### src/rtl/alu_pkg.sv
// Shared types for the pipelined integer ALU.
// funct_t opcodes, request bundle and result-source selector.
package alu_pkg;

  localparam int FUNCT_W    = 4;
  localparam int MAX_DATA_W = 64;
  localparam int MAX_TAG_W  = 32;

  typedef enum logic [FUNCT_W-1:0] {
    FN_ADD  = 4'd0,
    FN_SUB  = 4'd1,
    FN_MUL  = 4'd2,
    FN_MULH = 4'd3,
    FN_MULS = 4'd4,
    FN_AND  = 4'd5,
    FN_OR   = 4'd6,
    FN_XOR  = 4'd7,
    FN_SLL  = 4'd8,
    FN_SRL  = 4'd9,
    FN_SRA  = 4'd10,
    FN_SEQ  = 4'd11,
    FN_SLTU = 4'd12,
    FN_SLTS = 4'd13,
    FN_MUX  = 4'd14,
    FN_ADDC = 4'd15
  } funct_t;

  typedef logic [MAX_DATA_W-1:0] data_t;
  typedef logic [MAX_TAG_W-1:0]  tag_t;

  // Sized for the widest legal build; narrower
  // builds use the low bits of each field.
  typedef struct packed {
    funct_t funct;
    data_t  x;
    data_t  y;
    logic   carry;
    logic   select;
    data_t  mask;
    tag_t   tag;
  } alu_req_t;

  typedef enum logic [1:0] {
    SEL_ALU = 2'd0,
    SEL_LO  = 2'd1,
    SEL_HI  = 2'd2
  } res_sel_t;

  function automatic logic is_arith(funct_t f);
    return f inside {FN_ADD, FN_SUB, FN_ADDC};
  endfunction

endpackage

### src/rtl/alu_mul_stage.sv
// Two-register multiplier (DSP-mappable), signed or unsigned.
// Ports: clock, reset(async low), en, a, b, sgn -> p1 (1st reg), p2 (2nd reg).
module alu_mul_stage
  import alu_pkg::*;
#(
  parameter int W = 16
) (
  input  logic           clock,
  input  logic           reset,
  input  logic           en,
  input  logic [W-1:0]   a,
  input  logic [W-1:0]   b,
  input  logic           sgn,
  output logic [2*W-1:0] p1,
  output logic [2*W-1:0] p2
);

  logic signed [2*W-1:0] ax;
  logic signed [2*W-1:0] bx;
  logic signed [2*W-1:0] prod;

  // Extend to full product width so one
  // multiplier covers both signednesses.
  always_comb begin
    ax   = sgn ? {{W{a[W-1]}}, a} : {{W{1'b0}}, a};
    bx   = sgn ? {{W{b[W-1]}}, b} : {{W{1'b0}}, b};
    prod = ax * bx;
  end

  always_ff @(posedge clock or negedge reset) begin
    if (!reset) begin
      p1 <= '0;
      p2 <= '0;
    end else if (en) begin
      p1 <= prod;
      p2 <= p1;
    end
  end

endmodule

### src/rtl/pipelined_alu.sv
// 3-stage integer ALU with ready/valid flow control and tag passthrough.
// Ports: clock, reset(async low), io_in_* request, io_out_* result;
// `define ALU_FLAGS_EN adds io_zero / io_overflow.
module pipelined_alu
  import alu_pkg::*;
#(
  parameter  int DATA_W  = 16,
  parameter  int TAG_W   = 8,
  localparam int SHAMT_W = $clog2(DATA_W)
) (
  input  logic                clock,
  input  logic                reset,
  input  logic                io_in_valid,
  output logic                io_in_ready,
  input  logic [FUNCT_W-1:0]  io_in_funct,
  input  logic [DATA_W-1:0]   io_in_x,
  input  logic [DATA_W-1:0]   io_in_y,
  input  logic                io_in_carry,
  input  logic                io_in_select,
  input  logic [DATA_W-1:0]   io_in_mask,
  input  logic [TAG_W-1:0]    io_in_tag,
  output logic                io_out_valid,
  input  logic                io_out_ready,
  output logic [DATA_W-1:0]   io_out,
  output logic [2*DATA_W-1:0] io_mul_out,
  output logic                io_carry_out,
  output logic [TAG_W-1:0]    io_out_tag
`ifdef ALU_FLAGS_EN
  ,
  output logic                io_zero,
  output logic                io_overflow
`endif
);

  localparam int MSB = DATA_W - 1;

  logic en;
  logic v0, v1, v2;

  // One global enable: everything advances
  // unless the output is held by the consumer.
  assign en           = !v2 || io_out_ready;
  assign io_in_ready  = en;
  assign io_out_valid = v2;

  // S0: input register
  alu_req_t req_d, r0;

  always_comb begin
    req_d                    = '0;
    req_d.funct              = funct_t'(io_in_funct);
    req_d.x[DATA_W-1:0]      = io_in_x;
    req_d.y[DATA_W-1:0]      = io_in_y;
    req_d.carry              = io_in_carry;
    req_d.select             = io_in_select;
    req_d.mask[DATA_W-1:0]   = io_in_mask;
    req_d.tag[TAG_W-1:0]     = io_in_tag;
  end

  always_ff @(posedge clock or negedge reset) begin
    if (!reset) begin
      v0 <= 1'b0;
      r0 <= '0;
    end else if (en) begin
      v0 <= io_in_valid;
      r0 <= req_d;
    end
  end

  // Upper struct bits are constant zero here.
  logic unused_req;
  assign unused_req = ^r0;

  logic [DATA_W-1:0]  x0, y0, m0;
  logic [TAG_W-1:0]   t0;
  logic [SHAMT_W-1:0] sh0;

  assign x0  = r0.x[DATA_W-1:0];
  assign y0  = r0.y[DATA_W-1:0];
  assign m0  = r0.mask[DATA_W-1:0];
  assign t0  = r0.tag[TAG_W-1:0];
  assign sh0 = r0.y[SHAMT_W-1:0];

  // S1: compute
  logic [DATA_W-1:0] yop;
  logic              cin;
  logic [DATA_W:0]   sum;
  logic [DATA_W-1:0] res;
  logic              cy;
  res_sel_t          sel;
  logic              ovf;

  // SUB shares the adder as x + ~y + 1.
  always_comb begin
    yop = (r0.funct == FN_SUB) ? ~y0 : y0;
    cin = 1'b0;
    if (r0.funct == FN_SUB)  cin = 1'b1;
    if (r0.funct == FN_ADDC) cin = r0.carry;
    sum = {1'b0, x0} + {1'b0, yop}
        + {{DATA_W{1'b0}}, cin};
  end

  always_comb begin
    res = '0;
    cy  = 1'b0;
    sel = SEL_ALU;
    unique case (r0.funct)
      FN_ADD, FN_SUB, FN_ADDC: begin
        res = sum[DATA_W-1:0];
        cy  = sum[DATA_W];
      end
      FN_MUL:  sel = SEL_LO;
      FN_MULH: sel = SEL_HI;
      FN_MULS: sel = SEL_HI;
      FN_AND:  res = x0 & y0;
      FN_OR:   res = x0 | y0;
      FN_XOR:  res = x0 ^ y0;
      FN_SLL:  res = x0 << sh0;
      FN_SRL:  res = x0 >> sh0;
      FN_SRA:  res = $signed(x0) >>> sh0;
      FN_SEQ:  res = {{MSB{1'b0}}, x0 == y0};
      FN_SLTU: res = {{MSB{1'b0}}, x0 < y0};
      FN_SLTS: res = {{MSB{1'b0}},
                      $signed(x0) < $signed(y0)};
      FN_MUX:  res = r0.select ? y0 : x0;
      default: res = '0;
    endcase
  end

  // Signed overflow on the shared adder:
  // like-signed operands, result sign differs.
  always_comb begin
    ovf = 1'b0;
    if (is_arith(r0.funct))
      ovf = (x0[MSB] == yop[MSB])
         && (sum[MSB] != x0[MSB]);
  end

  logic [2*DATA_W-1:0] p1;

  alu_mul_stage #(
    .W (DATA_W)
  ) u_mul (
    .clock (clock),
    .reset (reset),
    .en    (en),
    .a     (x0),
    .b     (y0),
    .sgn   (r0.funct == FN_MULS),
    .p1    (p1),
    .p2    (io_mul_out)
  );

  logic [DATA_W-1:0] res1, m1;
  logic [TAG_W-1:0]  t1;
  logic              cy1;
  res_sel_t          sel1;
  logic              ovf1;

  always_ff @(posedge clock or negedge reset) begin
    if (!reset) begin
      v1   <= 1'b0;
      res1 <= '0;
      m1   <= '0;
      t1   <= '0;
      cy1  <= 1'b0;
      sel1 <= SEL_ALU;
      ovf1 <= 1'b0;
    end else if (en) begin
      v1   <= v0;
      res1 <= res;
      m1   <= m0;
      t1   <= t0;
      cy1  <= cy;
      sel1 <= sel;
      ovf1 <= ovf;
    end
  end

  // S2: result select, mask, output register
  logic [DATA_W-1:0] raw;
  logic [DATA_W-1:0] out_d;

  always_comb begin
    raw = res1;
    unique case (sel1)
      SEL_LO:  raw = p1[DATA_W-1:0];
      SEL_HI:  raw = p1[2*DATA_W-1:DATA_W];
      default: raw = res1;
    endcase
    out_d = raw & m1;
  end

  always_ff @(posedge clock or negedge reset) begin
    if (!reset) begin
      v2           <= 1'b0;
      io_out       <= '0;
      io_carry_out <= 1'b0;
      io_out_tag   <= '0;
    end else if (en) begin
      v2           <= v1;
      io_out       <= out_d;
      io_carry_out <= cy1;
      io_out_tag   <= t1;
    end
  end

`ifdef ALU_FLAGS_EN
  always_ff @(posedge clock or negedge reset) begin
    if (!reset) begin
      io_zero     <= 1'b0;
      io_overflow <= 1'b0;
    end else if (en) begin
      io_zero     <= (out_d == '0);
      io_overflow <= ovf1;
    end
  end
`else
  logic unused_ovf;
  assign unused_ovf = ovf1;
`endif

endmodule

### config.mk
export PLATFORM = asap7
export DESIGN_NAME = pipelined_alu
export DESIGN_NICKNAME = d
export VERILOG_FILES = /design/src/rtl/alu_pkg.sv /design/src/rtl/alu_mul_stage.sv /design/src/rtl/pipelined_alu.sv
export SDC_FILE = /design/constraint.sdc
export NUM_CORES = 2
export LEC_CHECK = 0
export ABC_AREA = 1
export BUFFER_PORTS_ARGS = -buffer_cell BUFx2_ASAP7_75t_R
export CORE_MARGIN = 1
export CORE_UTILIZATION = 50
export CORNER = WC
export DETAILED_ROUTE_END_ITERATION = 6
export GPL_ROUTABILITY_DRIVEN = 0
export PLACE_DENSITY = 0.77
export SETUP_SLACK_MARGIN = 5.0
export SLEW_MARGIN = 30
export SYNTH_ARGS = -nofsm -noshare
export SYNTH_HDL_FRONTEND = slang
export SYNTH_SLANG_ARGS = --single-unit
### constraint.sdc
# times in ps, capacitances in fF
create_clock -name clock -period 3980 [get_ports clock]
set_input_delay 597 -clock clock [delete_from_list [all_inputs] [get_ports clock]]
set_output_delay 597 -clock clock [all_outputs]
set_load 0.5 [all_outputs]
Yosys cells after proc, flatten, opt, wreduce, memory -nomap -nowiden
Cells that the tools add are included.
{ "word_totals": {"reg_bits": 197, "in_bits": 66, "output_inout_bits": 59, "word_cells": 66} }
{ "op_classes": {"add_sub_neg": 2, "multipliers": 1, "order_cmp": 2, "n_eq_ne": 18, "shift": 3, "muxes": 10, "bitwise_logic": 5, "reduce_logical": 5} }
{ "op_table": {"columns": ["operator", "count"], "rows": [
  ["one-hot mux 16 bit (11 select lines)", 1],
  ["2-to-1 mux 32 bit", 2],
  ["AND 16 bit", 2],
  ["equality test 4 bit (second input constant)", 8],
  ["< comparator 16 bit", 2],
  ["multiplier 32 x 32 -> 32 bit", 1],
  ["2-to-1 mux 16 bit", 2],
  ["one-hot mux 16 bit (2 select lines)", 1],
  ["adder 16 x 16 -> 17 bit", 1],
  ["adder 17 x 1 -> 17 bit", 1],
  ["equality test 16 bit", 1],
  ["equality test 4 x 3 -> 1 bit (second input constant)", 4],
  ["NOT 16 bit", 1],
  ["OR 16 bit", 1],
  ["left shift 16 x 4 -> 16 bit", 1],
  ["right shift 16 x 4 -> 16 bit", 1],
  [">>> shifter 16 x 4 -> 16 bit", 1],
  ["XOR 16 bit", 1],
  ["equality test 4 x 2 -> 1 bit (second input constant)", 2],
  ["equality test 4 x 1 -> 1 bit (second input constant)", 1],
  ["zero test 4 bit", 1],
  ["one-hot mux 2 bit (2 select lines)", 1],
  ["2-to-1 mux 1 bit", 3],
  ["OR reduction 3 bit", 1],
  ["other kinds (5)", 5]
]} }

Longest topological paths before layout
{ "depth": {"ltp_word": 5, "depth_mapped": 35, "ltp_nobuf": 35} }

By module
A second synthesis with hierarchy kept.
{ "unflattened": {"hier_cells": 3483, "hier_area_um2": 401.723} }
{ "by_module_without_submodules": {"columns": ["module", "instances", "cells_per_inst", "area_per_inst_um2"], "rows": [
  ["alu_mul_stage", 1, 2160, 237.260],
  ["pipelined_alu", 1, 1323, 164.462]
]} }

Worst setup path before layout
OpenSTA, ideal clock, no wires.
{ "synth_path": {"path_kind": "register to register", "startpoint": "register r0[227] (netlist bit)", "endpoint": "register u_mul.p1[31]", "t_arrival_ps": 1603.1, "setup_slack_ps": 2339.4, "stages_incl_launch_ff": 33, "path_buffers": 2, "path_cell_list": "DFFASRHQNx1 -> NAND2x2 -> NOR2x2 -> BUFx12f -> BUFx2 -> NAND2x1 -> XNOR2x2 -> XOR2x2 -> AND2x2 -> INVx1 -> FAx1 -> INVx1 -> FAx1 -> XNOR2x2 -> XOR2x2 -> FAx1 -> INVx1 -> FAx1 -> FAx1 -> INVx1 -> FAx1 -> XOR2x2 -> INVx1 -> AND2x2 -> NOR2x1 -> XNOR2x2 -> XOR2x2 -> AOI21x1 -> INVx2 -> AOI21x1 -> OAI21x1 -> NAND2x1 -> AOI21x1"} }
{ "synth_via": {"elab_chain_cells": 3, "word_cells_on_any_way": 4, "classes_between": "mul: 1; eq/ne: 1; mux: 2"} }
{ "synth_lines": {"columns": ["item", "line_no", "source"], "rows": [
  ["from (decl)", "pipelined_alu.sv:47", "alu_req_t req_d, r0;"],
  ["from (signal assigned)", "pipelined_alu.sv:66", "r0 <= req_d;"],
  ["equality test 4 x 3 -> 1 bit *", "pipelined_alu.sv:149", ".sgn (r0.funct == FN_MULS),"],
  ["2-to-1 mux 32 bit, on equally long branches", "alu_mul_stage.sv:25, alu_mul_stage.sv:26", null],
  ["multiplier 32 x 32 -> 32 bit *", "alu_mul_stage.sv:27", "prod = ax * bx;"],
  ["to (signal assigned)", "alu_mul_stage.sv:35", "p1 <= prod;"],
  ["to (decl)", "alu_mul_stage.sv:14", "output logic [2*W-1:0] p1,"]
]} }
Mark *: on every way between the ends. The rest lies on a longest branch, timed or not.
A chain may end at the register's enable or synchronous reset.

Worst setup path in the final report
{ "layout_path": {"startpoint": "register r0[228] (netlist bit)", "endpoint": "register u_mul.p1[25]"} }
Same word-level chain as after synthesis.

==> flow_metrics.env <==
export IMPL_outcome="complete, no violations"
export IMPL_final_nets=3797
export IMPL_cap_viol_max_count=0
export IMPL_worstReg2RegStart="r0[228]$_DFFE_PN0P_"
export IMPL_core_area_um2=748
export IMPL_critical_path_top_delay_family="simple AND/OR/NAND/NOR gates"
export IMPL_drc=0
export IMPL_vias=27300
export IMPL_drive_gt1_share_pct=23.3
export IMPL_worst_ep_required_time_ps=4066
export IMPL_period_needed_ps=1802
export IMPL_wl_m4_mm=1.48
export IMPL_maxSlewViolCount=0
export IMPL_place_area_um2=393
export IMPL_syn_to_final_growth_pct=7.28
export IMPL_yosys_cell_types_count=45
export IMPL_fmax_mhz=555
export IMPL_syn_avg_cell_area_um2=0.117
export IMPL_clk_latency_ps=127
export IMPL_skew_ps=16.1
export IMPL_crit_type="flip-flop to flip-flop"
export IMPL_synth_area_leaders="DFFASRHQNx1 (20%), FAx1 (15%), NOR2x1 (12%)"
export IMPL_crit_fanout=21
export IMPL_holdPathEnd="io_out[1]$_DFFE_PN0P_"
export IMPL_grt_pass1_vias=24600
export IMPL_crit_cells=31
export IMPL_wl_per_cell_um=2.45
export IMPL_m3_usage_pct=25.7
export IMPL_hp_class="flip-flop to flip-flop"
export IMPL_setup_tns_final_ps=0
export IMPL_die_y_um=29.5
export IMPL_setup_ws_ps=2178
export IMPL_diodes=0
export IMPL_hold_buffers=0
export IMPL_path_clk_slew_ps=25
export IMPL_post_route_cell_area_um2=405
export IMPL_synth_warnings=1
export IMPL_cp_end_kind="flip-flop"
export IMPL_grt_pass1_wl_mm=13.9
export IMPL_slew_headroom_pct=26.9
export IMPL_top_usage_layer="M2"
export IMPL_hold_viol=0
export IMPL_critPathSlowestCell="FAx1"
export IMPL_clock_sinks=197
export IMPL_place_hpwl_mm=7.31
export IMPL_ys_seq_area_share_pct=19.8
export IMPL_portBuffers=124
export IMPL_min_period_over_period_pct=45.3
export IMPL_path_common_cell="INVx1"
export IMPL_pre_cts_ws_ps=2179
export IMPL_cp_arrival_ps=1889
export IMPL_syn_inst=3228
export IMPL_postCtsSetupRepairBufs=0
export IMPL_max_stage_delay_ps=148
export IMPL_crit_path_start_kind="flip-flop"
export IMPL_regToRegSetupSlack_ps=2178
export IMPL_start_util_pct=50.4
export IMPL_yosys_area_top_type="DFFASRHQNx1"
export IMPL_path_buf_inv=7
export IMPL_wirelength_m2_mm=2.89
export IMPL_hold_start="io_out[1]$_DFFE_PN0P_"
export IMPL_syn_area_um2=377
export IMPL_min_path_cells=1
export IMPL_routed_via_density=7.36
export IMPL_pin_count=125
export IMPL_routed_wl_m3_mm=4.45
export IMPL_drt_iter0_drc=859
export IMPL_ys_seq_elements=197
export IMPL_timing_hold_ws_ps=82.2
export IMPL_rsz0062_at_grt="no"
export IMPL_design_die_area_um2=868
export IMPL_reg2reg_to="u_mul.p1[25]$_DFFE_PN0P_"
export IMPL_grt_use_total_pct=12.8
export IMPL_m2_usage_pct=29.7
export IMPL_rows=101
export IMPL_die_w_um=29.5
export IMPL_grt_remaining_overflow=0
export IMPL_setup_violations=0
export IMPL_cts_htree_levels=4
export IMPL_worst_slew_pin_transition_ps=234
export IMPL_reg2regPathDepth=31
export IMPL_cts_tree="done"
export IMPL_ant_nets=0
export IMPL_wirelength_mm=9.08
export IMPL_use_m4_pct=4.65
export IMPL_grt_max_degree=87
export IMPL_cts_root_buf="BUFx8"
export IMPL_clockBufferDepth=2
export IMPL_cts_buffers_inserted=17
export IMPL_synth_top_area_share_pct=19.8
export IMPL_cts_resized=0
export IMPL_drt_first_pass_iters=4
## logic make-up after synthesis
| group | synth area share (%) |
|---|---|
| adders and majority gates | 16.0 |
| other | 0.0116 |
| AOI/OAI and AO/OA | 17.2 |
| DFF | 19.8 |
| and+or+nand+nor | 23.1 |
| buffers and inverters | 11.5 |
| xor gates and xnor gates | 12.3 |
## registers in the layout, summed over array words and instances (netlist names)
signal and cells:
r0 46, u_mul.p1 32, u_mul.p2 32, io_out 16
m0 16, m1 16, res1 16, io_out_tag 8
t1 8, sel1 2, cy1 1, io_carry_out 1
io_out_valid 1, v0 1, v1 1
## cell type report
| type | instances | area (um^2) |
|---|---|---|
| Clock buffer | 17 | 5.31 |
| Tie cell | 197 | 8.62 |
| Fill cell | 3925 | 343 |
| Multi-Input combinational cell | 2187 | 259 |
| Inverter | 660 | 29.3 |
| Sequential cell | 197 | 74.7 |
| Timing Repair Buffer | 185 | 15.7 |
| Clock inverter | 15 | 4.69 |
| Tap cell | 253 | 7.38 |
## stage by stage
step                      std cells  utilization [%]
after global placement         3667             52.4
after detailed placement       3671             52.5
final                          3711             54.1
after floorplan                3424                -
after global routing           3711             54.1
after CTS                      3703             53.9
## synth_stat cells, drive strengths merged
cell type and number:
NAND3 13, OR3 67, XOR2 232, OA21 36, MAJ 16, OAI22 4
AO32 38, OR2 10, OA211 20, OA22 4, AND2 181, AND4 4
AO221 13, XNOR2 58, AO21 321, AND5 7, BUF 183, FA 286
AOI211 2, OR5 4, OAI21 106, INV 660, AND3 42, AO22 7
NOR3 3, AOI22 8, NOR2 507, NAND2 124, AOI221 3, DFFASRHQN 197
OR4 3, TIEHI 1, AOI21 68
## layout by cell type, fill, tap and decap left out, types with 4 or more instances in the layout
cell type / n
DFFASRHQNx1: 197
OR5x1: 4
NOR2x2: 6
BUFx3: 8
INVx3: 4
OA21x2: 36
MAJx2: 16
AOI21x1: 68
NAND2x2: 9
OA22x2: 4
OAI22x1: 4
AND5x1: 7
AO22x1: 7
NAND3x1: 12
OA211x2: 20
AND2x2: 179
TIEHIx1: 197
BUFx6f: 4
OR2x2: 10
INVx2: 15
CKINVDCx8: 4
AO32x1: 38
XOR2x2: 229
NAND2x1: 115
AND4x1: 4
FAx1: 286
BUFx16f: 19
AO221x1: 13
AND3x1: 42
BUFx2: 161
INVx1: 639
OAI21x1: 106
NOR2x1: 501
AOI22x1: 8
XNOR2x2: 57
AO21x1: 321
OR3x1: 67
## worst max-delay path by stage
| stage | start | endpoint | slack (ps) |
|---|---|---|---|
| final | r0[228]$_DFFE_PN0P_ | u_mul.p1[25]$_DFFE_PN0P_ | 2178 |
| after global routing | r0[228]$_DFFE_PN0P_ | u_mul.p1[25]$_DFFE_PN0P_ | 2104 |
| after CTS | r0[228]$_DFFE_PN0P_ | u_mul.p1[25]$_DFFE_PN0P_ | 2188 |
| after detailed placement | r0[228]$_DFFE_PN0P_ | u_mul.p1[25]$_DFFE_PN0P_ | 2179 |
| after global placement | r0[228]$_DFFE_PN0P_ | u_mul.p1[25]$_DFFE_PN0P_ | 2204 |
| after floorplan | r0[227]$_DFFE_PN0P_ | u_mul.p1[31]$_DFFE_PN0P_ | 2339 |
## per-layer routing
metal	share of wire (%)	up-vias
M1	-	9490
M5	2.8	0
M6	0	0
M4	16	219
M7	0	-
M2	32	15200
M3	49	2388
Power is left out: the tool's default activity adds up to more than one toggle a clock period on the data nets, which glitch-free logic cannot reach.
